**config.mk**
```make
export PLATFORM = asap7
export DESIGN_NAME = bus_rr_arbiter_flat
export DESIGN_NICKNAME = d
export VERILOG_FILES = /design/src/rtl/bus_rr_arbiter_pkg.sv /design/src/rtl/bus_rr_arbiter_if.sv /design/src/rtl/bus_rr_arbiter_rr_pick.sv /design/src/rtl/bus_rr_arbiter.sv /design/src/flat_wrapper.sv
export SDC_FILE = /design/constraint.sdc
export NUM_CORES = 1
export LEC_CHECK = 0
export ABC_AREA = 1
export BUFFER_PORTS_ARGS = -buffer_cell BUFx2_ASAP7_75t_R
export CORE_ASPECT_RATIO = 1.75
export CORE_MARGIN = 0.75
export CORE_UTILIZATION = 64
export CORNER = TC
export DETAILED_ROUTE_END_ITERATION = 12
export PLACE_DENSITY = 0.93
export REMOVE_ABC_BUFFERS = 1
export SLEW_MARGIN = 20
export SYNTH_ARGS = -nofsm -noshare
export SYNTH_HDL_FRONTEND = slang
export SYNTH_HIERARCHICAL = 1
export SYNTH_MINIMUM_KEEP_SIZE = 0
export SYNTH_SLANG_ARGS = --single-unit
```
**constraint.sdc**
```tcl
# times in ps, capacitances in fF
create_clock -name clk -period 720 [get_ports clk]
set_clock_uncertainty 15 [all_clocks]
set_input_delay 144 -clock clk [delete_from_list [all_inputs] [get_ports clk]]
set_output_delay 144 -clock clk [all_outputs]
set_load 2 [all_outputs]
```
**src/rtl/bus_rr_arbiter_pkg.sv**
```systemverilog
// Shared types and constants for the four-requester round-robin bus arbiter.
// Imported by the interface, the pick logic and the arbiter top.
package arb_pkg;

   localparam int NUM_REQ = 4;
   localparam int SEL_W   = 2;
   localparam int CNT_W   = 8;

   typedef enum logic [0:0] {
      IDLE = 1'b0,
      BUSY = 1'b1
   } arb_state_e;

   // Encoded requester index to one-hot grant vector.
   function automatic logic [NUM_REQ-1:0] onehot(input logic [SEL_W-1:0] idx);
      logic [NUM_REQ-1:0] vec;
      vec      = {NUM_REQ{1'b0}};
      vec[idx] = 1'b1;
      return vec;
   endfunction

endpackage

```
**src/rtl/bus_rr_arbiter_if.sv**
```systemverilog
// Requester/slave-side handshake bundle of the round-robin arbiter.
// The arbiter uses the slave modport; the requester side uses master.
interface bus_rr_arbiter_if;
   import arb_pkg::*;

   logic [NUM_REQ-1:0] req;
   logic               done;
   logic [SEL_W-1:0]   sel;
   logic [NUM_REQ-1:0] gnt;
   logic               bus_en;
   logic               timeout;

   modport master (
      output req,
      output done,
      input  sel,
      input  gnt,
      input  bus_en,
      input  timeout
   );

   modport slave (
      input  req,
      input  done,
      output sel,
      output gnt,
      output bus_en,
      output timeout
   );

endinterface

```
**src/rtl/bus_rr_arbiter_rr_pick.sv**
```systemverilog
// Combinational round-robin winner selection: rotate the request vector so
// the slot after the last owner sits at bit 0, priority-encode, un-rotate.
module rr_pick
   import arb_pkg::*;
(
   input  logic [NUM_REQ-1:0] req,
   input  logic [SEL_W-1:0]   last,
   output logic [SEL_W-1:0]   idx,
   output logic               any
);

   logic [SEL_W-1:0]   start_s;
   logic [NUM_REQ-1:0] rot_s;
   logic [SEL_W-1:0]   off_s;

   assign start_s = last + 2'd1;

   // Rotate requests so bit j is requester (last + 1 + j) mod 4.
   always_comb begin
      rot_s = {NUM_REQ{1'b0}};
      for (int j = 0; j < NUM_REQ; j++) begin
         rot_s[j] = req[start_s + SEL_W'(j)];
      end
   end

   // Priority-encode the rotated vector, lowest offset first.
   always_comb begin
      off_s = 2'd0;
      casez (rot_s)
         4'b???1: off_s = 2'd0;
         4'b??10: off_s = 2'd1;
         4'b?100: off_s = 2'd2;
         4'b1000: off_s = 2'd3;
         default: off_s = 2'd0;
      endcase
   end

   assign any = |rot_s;
   assign idx = start_s + off_s;

endmodule

```
**src/rtl/bus_rr_arbiter.sv**
```systemverilog
// Round-robin arbiter for the shared 32-bit 4:1 bus mux: holds one owner
// until done, owner withdrawal or watchdog expiry; all outputs registered.
module bus_rr_arbiter
   import arb_pkg::*;
#(
   parameter int TIMEOUT = 15   // owned cycles per grant, 1..255
)
(
   input  logic             clk,
   input  logic             reset,
   bus_rr_arbiter_if.slave  bus
);

   localparam logic [0:0]       ST_IDLE  = IDLE;
   localparam logic [0:0]       ST_BUSY  = BUSY;
   localparam logic [CNT_W-1:0] CNT_LAST = CNT_W'(TIMEOUT - 1);

   logic [0:0]         state_r,   state_s;
   logic [SEL_W-1:0]   last_r,    last_s;
   logic [CNT_W-1:0]   cnt_r,     cnt_s;
   logic [SEL_W-1:0]   sel_r,     sel_s;
   logic [NUM_REQ-1:0] gnt_r,     gnt_s;
   logic               bus_en_r,  bus_en_s;
   logic               timeout_r, timeout_s;

   logic [SEL_W-1:0]   pick_idx_s;
   logic               pick_any_s;
   logic               owner_req_s;
   logic               release_s;
   logic               expire_s;

   rr_pick u_pick (
      .req  (bus.req),
      .last (last_r),
      .idx  (pick_idx_s),
      .any  (pick_any_s)
   );

   // In BUSY sel_r is the owner, so its request bit tells us if it withdrew.
   assign owner_req_s = bus.req[sel_r];
   assign release_s   = bus.done | ~owner_req_s;
   assign expire_s    = (cnt_r == CNT_LAST);

   // Next-state and next-output computation for the ownership FSM.
   always_comb begin
      state_s   = state_r;
      last_s    = last_r;
      cnt_s     = cnt_r;
      sel_s     = sel_r;
      gnt_s     = gnt_r;
      bus_en_s  = bus_en_r;
      timeout_s = 1'b0;
      case (state_r)
         ST_IDLE: begin
            if (pick_any_s) begin
               state_s  = ST_BUSY;
               sel_s    = pick_idx_s;
               last_s   = pick_idx_s;
               gnt_s    = onehot(pick_idx_s);
               bus_en_s = 1'b1;
               cnt_s    = {CNT_W{1'b0}};
            end else begin
               gnt_s    = {NUM_REQ{1'b0}};
               bus_en_s = 1'b0;
            end
         end
         ST_BUSY: begin
            // done has priority over withdrawal and watchdog, so no pulse then
            if (release_s) begin
               state_s  = ST_IDLE;
               gnt_s    = {NUM_REQ{1'b0}};
               bus_en_s = 1'b0;
               cnt_s    = {CNT_W{1'b0}};
            end else if (expire_s) begin
               state_s   = ST_IDLE;
               gnt_s     = {NUM_REQ{1'b0}};
               bus_en_s  = 1'b0;
               cnt_s     = {CNT_W{1'b0}};
               timeout_s = 1'b1;
            end else begin
               cnt_s = cnt_r + 8'd1;
            end
         end
         default: begin
            state_s  = ST_IDLE;
            gnt_s    = {NUM_REQ{1'b0}};
            bus_en_s = 1'b0;
            cnt_s    = {CNT_W{1'b0}};
         end
      endcase
   end

   // State and output registers; reset leaves requester 0 first in line.
   always_ff @(posedge clk) begin
      if (reset) begin
         state_r   <= ST_IDLE;
         last_r    <= 2'd3;
         cnt_r     <= {CNT_W{1'b0}};
         sel_r     <= 2'd0;
         gnt_r     <= {NUM_REQ{1'b0}};
         bus_en_r  <= 1'b0;
         timeout_r <= 1'b0;
      end else begin
         state_r   <= state_s;
         last_r    <= last_s;
         cnt_r     <= cnt_s;
         sel_r     <= sel_s;
         gnt_r     <= gnt_s;
         bus_en_r  <= bus_en_s;
         timeout_r <= timeout_s;
      end
   end

   assign bus.sel     = sel_r;
   assign bus.gnt     = gnt_r;
   assign bus.bus_en  = bus_en_r;
   assign bus.timeout = timeout_r;

endmodule

```
**src/flat_wrapper.sv**
```systemverilog
// flat-port wrapper written by rule: the top's interface ports become plain ports
module bus_rr_arbiter_flat import arb_pkg::*;
#(
   parameter int TIMEOUT = 15                                    
)
  (clk, reset, bus_req, bus_done, bus_sel, bus_gnt, bus_bus_en, bus_timeout);
  bus_rr_arbiter_if bus_i ();
  input  logic clk;
  input  logic reset;
  input wire logic [$bits(bus_i.req)-1:0] bus_req;
  input wire logic [$bits(bus_i.done)-1:0] bus_done;
  output wire logic [$bits(bus_i.sel)-1:0] bus_sel;
  output wire logic [$bits(bus_i.gnt)-1:0] bus_gnt;
  output wire logic [$bits(bus_i.bus_en)-1:0] bus_bus_en;
  output wire logic [$bits(bus_i.timeout)-1:0] bus_timeout;
  assign bus_i.req = bus_req;
  assign bus_i.done = bus_done;
  assign bus_sel = bus_i.sel;
  assign bus_gnt = bus_i.gnt;
  assign bus_bus_en = bus_i.bus_en;
  assign bus_timeout = bus_i.timeout;
  bus_rr_arbiter #(.TIMEOUT(TIMEOUT)) u_core (.clk(clk), .reset(reset), .bus(bus_i));
endmodule
```
== Yosys cells after proc, flatten, opt, wreduce, memory -nomap -nowiden ==
Index checks and enable logic that the tools add are counted.
Word-level totals
  memories: 0
  word-level logic and storage cells: 62
  memory bits (read-only): 0
  bits in latches: 0
  register bits after elaboration: 19
  bits in writable memories: 0
  input port bits: 7
Operators by class
  multipliers: 0
  shift operators: 0
  equality and inequality tests: 6
  reduce and logical (&&, ||, !) cells: 4
  muxes and demuxes: 29
  $add $sub $neg: 6
  bitwise gates (word level): 3
  divide/modulo/power cells: 0
  $lt $le $gt $ge: 7
Operator list (number)
  $mux 8: 3
  $lt 2x3->1 const B: 6
  $pmux 8 s2: 1
  $mux 1: 12
  $mux 4: 3
  $bmux 1 s2: 5
  $add 8x1->8 const B: 1
  $eq 8x4->1 const B: 1
  $pmux 4 s2: 1
  $pmux 2 s3: 1
  $add 2x1->2 const B: 2
  $add 2x2->2 const B: 2
  $eq 4x4->1 const B: 1
  $pmux 1 s2: 2
  $reduce_or 4->1: 1
  $eq 3x3->1 const B: 1
  $ne 3x3->1 const B: 1
  $reduce_or 3->1: 1
  $add 2x2->2: 1
  $demux 1 s2: 1
  $eq 2x2->1 const B: 1
  $ge 2x1->1 const B: 1
  $ne 2x1->1 const B: 1
  $not 1->1: 2
  3 further kinds: 3

== Logic depth before layout (Yosys ltp) ==
Gate-level depths: netlist of run 1.
  depth in word-level cells: 13
  mapped depth: 15
  depth with buffers taken out: 14

== Hierarchy ==
The synthesis of run 1 kept the hierarchy.
By module, submodules not included
  bus_rr_arbiter: cells each 120, instances 1, area an instance 15.251 µm²
  rr_pick: cells each 54, instances 1, area an instance 6.357 µm²

== Least setup slack after synthesis of run 1 ==
No wires, ideal clock.
  kind: input-to-reg
  start: input bus_req[3]
  end: register u_core.cnt_r[0]
  library setup time: 19.3 ps
  data arrival time: 381.4 ps
  stages: 12
  slack: 304.3 ps
  required time: 685.7 ps
  cell sequence: NOR2x1 > NOR2x2 > NOR2x2 > NOR2x2 > NOR2x2 > NAND2x1 > INVx1 > NAND2x1 > INVx1 > NAND2x1 > AND3x1 > OA21x2
RTL lines
  start, declared: RTL line flat_wrapper.sv:10  | input wire logic [$bits(bus_i.req)-1:0] bus_req;
  $bmux 1 s2: RTL line bus_rr_arbiter_rr_pick.sv:22  | rot_s[j] = req[start_s + SEL_W'(j)];
  $mux 1 (implied by the code): RTL line bus_rr_arbiter_rr_pick.sv:22
  $reduce_or 4->1 *: RTL line bus_rr_arbiter_rr_pick.sv:38  | assign any = |rot_s;
  net u_core.pick_any_s: RTL line bus_rr_arbiter.sv:27  | logic pick_any_s;
  $ne 2x1->1 (no source line) *
  end signal, assigned: RTL line bus_rr_arbiter.sv:98  | cnt_r <= {CNT_W{1'b0}};
  end signal, assigned: RTL line bus_rr_arbiter.sv:106  | cnt_r <= cnt_s;
  end, declared: RTL line bus_rr_arbiter.sv:20  | logic [CNT_W-1:0] cnt_r, cnt_s;
Mark *: on every way through the listed nets, which the timed path passes. The rest lies on a longest branch. The select of a mux whose other input is x is not followed.
A chain may end at the register's enable or synchronous reset.

== Final worst setup path of run 1 ==
  start: register u_core.last_r[0]
  end: register u_core.cnt_r[0]
Between the ends
  cells in the longest elaborated chain, start to end: 6
RTL lines
  start, declared: RTL line bus_rr_arbiter.sv:19  | logic [SEL_W-1:0] last_r, last_s;
  start signal, assigned: RTL line bus_rr_arbiter.sv:105  | last_r <= last_s;
  $add 2x1->2 *: RTL line bus_rr_arbiter_rr_pick.sv:16  | assign start_s = last + 2'd1;
  $add 2x1->2 or $add 2x2->2 (tied branches): RTL line bus_rr_arbiter_rr_pick.sv:22
  $bmux 1 s2: RTL line bus_rr_arbiter_rr_pick.sv:22
  $mux 1 (implied by the code): RTL line bus_rr_arbiter_rr_pick.sv:22
  $reduce_or 4->1 *: RTL line bus_rr_arbiter_rr_pick.sv:38
  net u_core.pick_any_s: RTL line bus_rr_arbiter.sv:27
  $ne 2x1->1 (no source line) *
Marked as above.

==> flow_summary.json, run 1 <==
{
  "endpoint_kind": "register",
  "cts_resized": 0,
  "drtIter0Drc": 19,
  "place_hpwl_um": 292,
  "coreArea_um2": 33.1,
  "ant_nets": 0,
  "layout_common_cells": "27 x NAND2x1, 20 x INVx1, 20 x AOI21x1, 19 x DFFHQNx1, 18 x BUFx2",
  "place.gp.congestion": 0.568,
  "required_ps": 740,
  "clk_latency_ps": 46,
  "io_buffer_count": 14,
  "worstPathMaxFanout": 9,
  "slew_headroom_pct": 58.3,
  "post-route-min-period_ps": 451,
  "insertedDiodeCount": 0,
  "die_height_um": 9.19,
  "die_w_um": 5.89,
  "rsz0062_at_grt": "false",
  "cap_violations": 0,
  "design_area_um2": 23.7,
  "power.total_uw": 207,
  "die_area_um2": 54.1,
  "ys_warn_count": 34,
  "cp.arrival_ps": 471,
  "cts_buffers": 3,
  "cts_root_buf": "BUFx2",
  "grt_max_degree": 15,
  "powerDensity_nw_per_um2": 8710,
  "drc": 0,
  "path_class": "reg -> reg",
  "clk_path_buf_depth": 2,
  "vias_per_cell": 5.69,
  "syn_avg_cell_area_um2": 0.124,
  "place_area_um2": 23.4,
  "num_rows": 28,
  "worst_setup_path_start_kind": "register",
  "finalSetupViolCount": 0,
  "ys_ff_latch": 19,
  "hold_violations": 0,
  "maxSlewViolCount": 0,
  "hold_buffers": 0,
  "tns_ps": 0,
  "start_util_pct": 65.3,
  "cts_sinks": 19,
  "cts_tree": "built",
  "worstMarginPinSlew_ps": 133,
  "globalRouteOverflowTotal": 0,
  "drtPass1Iterations": 2,
  "synthDistinctLibCells": 25,
  "power.leakage_nw": 18.0,
  "synthToLayoutAreaGrowth_pct": 9.85,
  "grt_first_pass_wirelength_um": 576,
  "syn-instance-count": 174,
  "cts_setup_buffers": 0,
  "wirelength_um": 342,
  "ioPinCount": 15,
  "htreeDepth": 1,
  "clk_pin_slew_worst_paths_ps": 34,
  "grt_pass1_vias": 1423,
  "hold_class": "reg -> reg",
  "period_share_pct": 62.7,
  "yosysSeqAreaShare_pct": 25.6,
  "drive_gt1_share_pct": 29.4,
  "fmax_ghz": 2.22,
  "status": "complete, no violations",
  "vdd_drop_max_v": 0.00245,
  "layout.nets": 195,
  "post_drt_wl_per_cell_um": 1.41,
  "layout_commonest_cell": "NAND2x1",
  "track_usage_pct": 8.35,
  "via_count": 1382,
  "syn_area_um2": 21.6
}
==> sequential cells by signal (all words and copies together), names as in the netlist <==
signal	count
u_core/state_r	1
u_core/last_r	2
u_core/bus.gnt	4
u_core/bus.timeout	1
u_core/bus.sel	2
u_core/cnt_r	8
u_core/bus.bus_en	1
==> cell families (layout without fill, tap and decap cells) <==
| logic type | after synthesis | after routing | share of synthesized area [%] |
|---|---|---|---|
| AND/OR/NAND/NOR | 82 | 82 | 40.7 |
| AO/OA/AOI/OAI | 35 | 35 | 18.4 |
| buffers and inverters | 31 | 44 | 10.1 |
| flip-flops | 19 | 19 | 25.6 |
| XOR/XNOR | 7 | 7 | 5.26 |
==> stage by stage <==
step	hold WS (ps)	cells	util, %	setup WS, ps
final	54.2	243	71.8	269
after global routing	57.1	243	71.8	246
after CTS	54.5	243	71.8	273
after detailed placement	54.8	239	70.9	255
after global placement	54.4	239	70.9	265
after floorplan	59.4	169	-	299
==> worst max-delay path: stages, from the launching register on <==
cell,delay (ps)
DFFHQNx1,62
INVx1,66
NOR2x1,48
NOR2x2,25
NOR2x2,18
NOR2x2,20
NOR2x2,18
NAND2x1,24
INVx1,18
NAND2x1,21
INVx1,34
NAND2x1,19
AND3x1,26
OA21x2,22
==> final cells by class <==
type | instances | area (um^2)
Multi-Input combinational cell | 124 | 13.9
Fill cell | 187 | 9.33
Tap cell | 56 | 1.63
Sequential cell | 19 | 5.54
Clock buffer | 4 | 0.292
Timing Repair Buffer | 14 | 1.02
Inverter | 26 | 1.36
==> report_power, final <==
part           switching (mW)  total [mW]  leakage (nW)  internal (mW)
clock network         0.00960      0.0153         0.273        0.00568
registers             0.00584      0.0501          4.22         0.0442
logic                  0.0927       0.141          13.5         0.0488
total                   0.108       0.207          18.0         0.0987
==> per-layer routing <==
metal | routed length, um | part of all wire (%) | GRT usage (%) | vias up
M1 | - | - | - | 573
M2 | 99 | 29 | 13.1 | 746
M6 | 0 | 0 | 0 | 0
M4 | 7 | 2.0 | 0.560 | 16
M7 | 0 | 0 | 0 | -
M3 | 217 | 63 | 21.3 | 47
M5 | 17 | 5.0 | 4.32 | 0
==> synthesized netlist by cell type <==
master    number  area share (%)
OA21x2         2            0.94
NOR2x1        11             4.5
XOR2x1         1            0.81
XNOR2x2        4             3.0
NOR3x1         6             4.5
INVx1         20             4.0
XOR2x2         2             1.5
INVx8          1            0.67
NAND3x1        3             2.2
NOR2x2        12             8.1
NAND2x1       27              11
BUFx2          2            0.67
OAI21x1       10             5.4
BUFx12f        2             2.4
AO21x1         3             1.2
DFFHQNx1      19              26
AOI21x1       20              11
AND4x2         1            0.54
AND3x1         6             2.4
BUFx6f         1            0.67
INVx2          4             1.1
INVx5          1            0.47
NAND2x2        4             2.7
AND2x2         6             2.4
OR3x1          6             2.4
==> final timing paths <==
check	to	slack, ps	cells after the start	start
max	u_core/cnt_r[0]	269	13	u_core/last_r[0]
min reg2reg	u_core/bus.gnt[3]	54	3	u_core/bus.gnt[3]
min	u_core/bus.gnt[3]	54	3	u_core/bus.gnt[3]
max reg2reg	u_core/cnt_r[0]	269	13	u_core/last_r[0]
(Power assumes the default switching activity.)
==> run 2: changes to the inputs <==
- ABC_AREA: 1 -> 0
- CORE_ASPECT_RATIO: 1.75 -> not set
- CORE_UTILIZATION: 64 -> 56
- PLACE_DENSITY: 0.93 -> 0.85
- clock period: 720 -> 420 ps (I/O delays scaled with it)
==> run 2 against run 1 <==
  * Worst hold slack worse by 15 ps
  * Utilization shrank 4.6 points
  * First-iteration DRC count down 26%
  * Die area fell by 21%
  * Count of clock-buffer cells in the layout did not move
  * Sequential share of layout area is 10 points higher
  * Total power down 46%
  * Register-to-register slack worse by 120 ps
  * Combinational power shrank 82%
  * Via count down 27%
  * Wire length shrank 33%
  * Non-clock buffer count unchanged
==> flow_summary.json, run 2 <==
{
  "r2r-start": "u_core/cnt_r[0]",
  "syn_area_um2": 14.3,
  "layout.nets": 135,
  "ioPinCount": 15,
  "die_w_um": 6.56,
  "insertedDiodeCount": 0,
  "via_count": 1003,
  "synthToLayoutAreaGrowth_pct": 14.5,
  "place_area_um2": 16.1,
  "ant_nets": 0,
  "async_flop_share_pct": 0,
  "path_class": "in -> reg",
  "drive_gt1_share_pct": 35.4,
  "wirelength_um": 229,
  "coreArea_um2": 24.4,
  "yosys.area.top_type_share_pct": 38.7,
  "tns_ps": 0,
  "cts_resized": 0,
  "vdd_drop_max_v": 0.00295,
  "switching_power_uw": 31.9,
  "grt_first_pass_wirelength_um": 398,
  "syn-instance-count": 112,
  "cts_tree": "built",
  "power_frac_seq_pct": 54.0,
  "syn_avg_cell_area_um2": 0.128,
  "ys_ff_latch": 19,
  "hold_buffers": 0,
  "r2r_setup_slack_ps": 150,
  "p_clk_share_pct": 22.7,
  "finalSetupViolCount": 0,
  "drtPass1Iterations": 2,
  "cap_violations": 0,
  "synth.largest_area_cell": "DFFHQNx1",
  "place_hpwl_um": 172,
  "drc": 0,
  "power.leakage_nw": 13.5,
  "rsz0062_at_grt": "false",
  "pre_cts_ws_ps": 90.3,
  "num_rows": 18,
  "largest_register_ffs": 8,
  "cts_root_buf": "BUFx2",
  "clk_path_buf_depth": 2,
  "cts_sinks": 19,
  "worst_setup_path_start_kind": "primary input",
  "ys_warn_count": 34,
  "clk_pin_slew_worst_paths_ps": 31,
  "final.setup.worst_slack_ps": 140,
  "worstMarginPinSlew_ps": 84.5,
  "hold_class": "in -> reg",
  "io_buffer_count": 14,
  "maxSlewViolCount": 0,
  "place.gp.congestion": 0.496,
  "die_area_um2": 43.0,
  "start_util_pct": 58.7,
  "hold_violations": 0,
  "period_share_pct": 66.6,
  "timing.rr.end": "u_core/cnt_r[4]",
  "power.share.switching_pct": 28.6,
  "hp-start": "reset",
  "drtIter0Drc": 14,
  "htreeDepth": 1,
  "cts_setup_buffers": 0,
  "hold_depth": 2,
  "post-route-min-period_ps": 280,
  "clk_latency_ps": 45,
  "synthFlopType": "DFFHQNx1",
  "regMostFlops": "u_core/cnt_r",
  "reg2reg_depth": 5,
  "cp.arrival_ps": 298,
  "worstPathMaxFanout": 7,
  "status": "complete, no violations",
  "pwr-share-comb_pct": 23.3,
  "globalRouteOverflowTotal": 0,
  "synth_commonest_cells": "20 x INVx1, 19 x DFFHQNx1, 9 x AND2x2",
  "internal_power_uw": 79.4,
  "required_ps": 438,
  "layout_commonest_cell": "INVx1",
  "yosys-top-cells-area": "DFFHQNx1 39%, INVx1 6.1%, AND2x2 5.5%",
  "track_usage_pct": 7.25,
  "grt_pass1_vias": 973,
  "synthDistinctLibCells": 26,
  "vias_per_cell": 6.15,
  "fmax_ghz": 3.57,
  "layout_common_cells": "20 x INVx1, 19 x DFFHQNx1, 18 x BUFx2, 9 x AND2x2, 8 x AND3x1",
  "post_drt_wl_per_cell_um": 1.40,
  "die_height_um": 6.56,
  "whs_endpoint": "u_core/bus.sel[0]",
  "yosysSeqAreaShare_pct": 38.7,
  "synth_most_common_cell": "INVx1",
  "slew_headroom_pct": 73.6,
  "grt_max_degree": 13,
  "endpoint_kind": "register",
  "design_area_um2": 16.4,
  "fill_cells": 145,
  "cts_buffers": 3,
  "powerDensity_nw_per_um2": 6790
}
==> run 2: cell types whose count changed after synthesis, sizes merged, moves of 3 or more <==
cell	delta
AND2	+5
AO221	+3
AO32	+5
AOI21	-18
INV	-4
NAND2	-27
NAND3	-3
NOR2	-18
NOR3	-6
OAI21	-7
XNOR2	-3
==> run 2: final cells by class <==
cell class	instances	area, um^2	area share [%]
clock buffers	4	0.292	1.78
repair buffers	14	1.02	6.23
flip-flops and latches	19	5.54	33.8
well taps	36	1.05	6.41
inverters	22	0.991	6.05
multi-input cells	68	7.49	45.7
==> run 2: per-stage QoR <==
stage	hold slack (ps)	std cells	total power [mW]	util, %
after global routing	36.3	163	0.115	67.1
after detailed placement	49.5	159	0.0882	65.9
final	39.0	163	0.111	67.1
after global placement	48.2	159	0.0876	65.9
after floorplan	43.6	109	0.0820	-
after CTS	38.3	163	0.112	67.1
==> run 2: kinds of logic (layout without fill, tap and decap cells) <==
family | Yosys count | count (layout) | synth area share, %
AOI/OAI and AO/OA | 26 | 26 | 21.6
buffers and inverters | 25 | 40 | 8.96
and+or+nand+nor | 37 | 37 | 25.2
DFF | 19 | 19 | 38.7
xor gates and xnor gates | 5 | 5 | 5.60
==> run 2: worst max-delay path, stage by stage <==
cell    delay, ps
BUFx2          22
OR4x1          46
INVx1          20
AO21x1         44
OR3x1          35
XOR2x2         26
AND2x2         19
==> run 2: per-layer routing <==
| metal | up-vias | wire, um | global-route usage, % |
|---|---|---|---|
| M1 | 407 | - | - |
| M2 | 539 | 88 | 15.8 |
| M3 | 50 | 116 | 14.4 |
| M4 | 7 | 19 | 2.50 |
| M5 | 0 | 4 | 2.59 |
| M6 | 0 | 0 | 0 |
| M7 | - | 0 | 0 |
==> run 2: worst max path at each step <==
stage	start	slack, ps	cells after the start	endpoint
5_1_grt	bus_req[1]	138	7	u_core/cnt_r[4]
2_1_floorplan	bus_req[1]	129	6	u_core/cnt_r[4]
6_report	bus_req[1]	140	7	u_core/cnt_r[4]
3_5_place_dp	bus_req[1]	90	7	u_core/cnt_r[4]
3_3_place_gp	bus_req[1]	96	7	u_core/cnt_r[4]
4_1_cts	bus_req[1]	143	7	u_core/cnt_r[4]
==> run 2: power groups by stage <==
stage                     combinational, mW  sequential (mW)  clock (mW)
after global routing                 0.0274           0.0603      0.0276
after CTS                            0.0259           0.0601      0.0258
after floorplan                      0.0200           0.0620           0
after detailed placement             0.0258           0.0624           0
after global placement               0.0253           0.0623           0
final                                0.0259           0.0601      0.0253
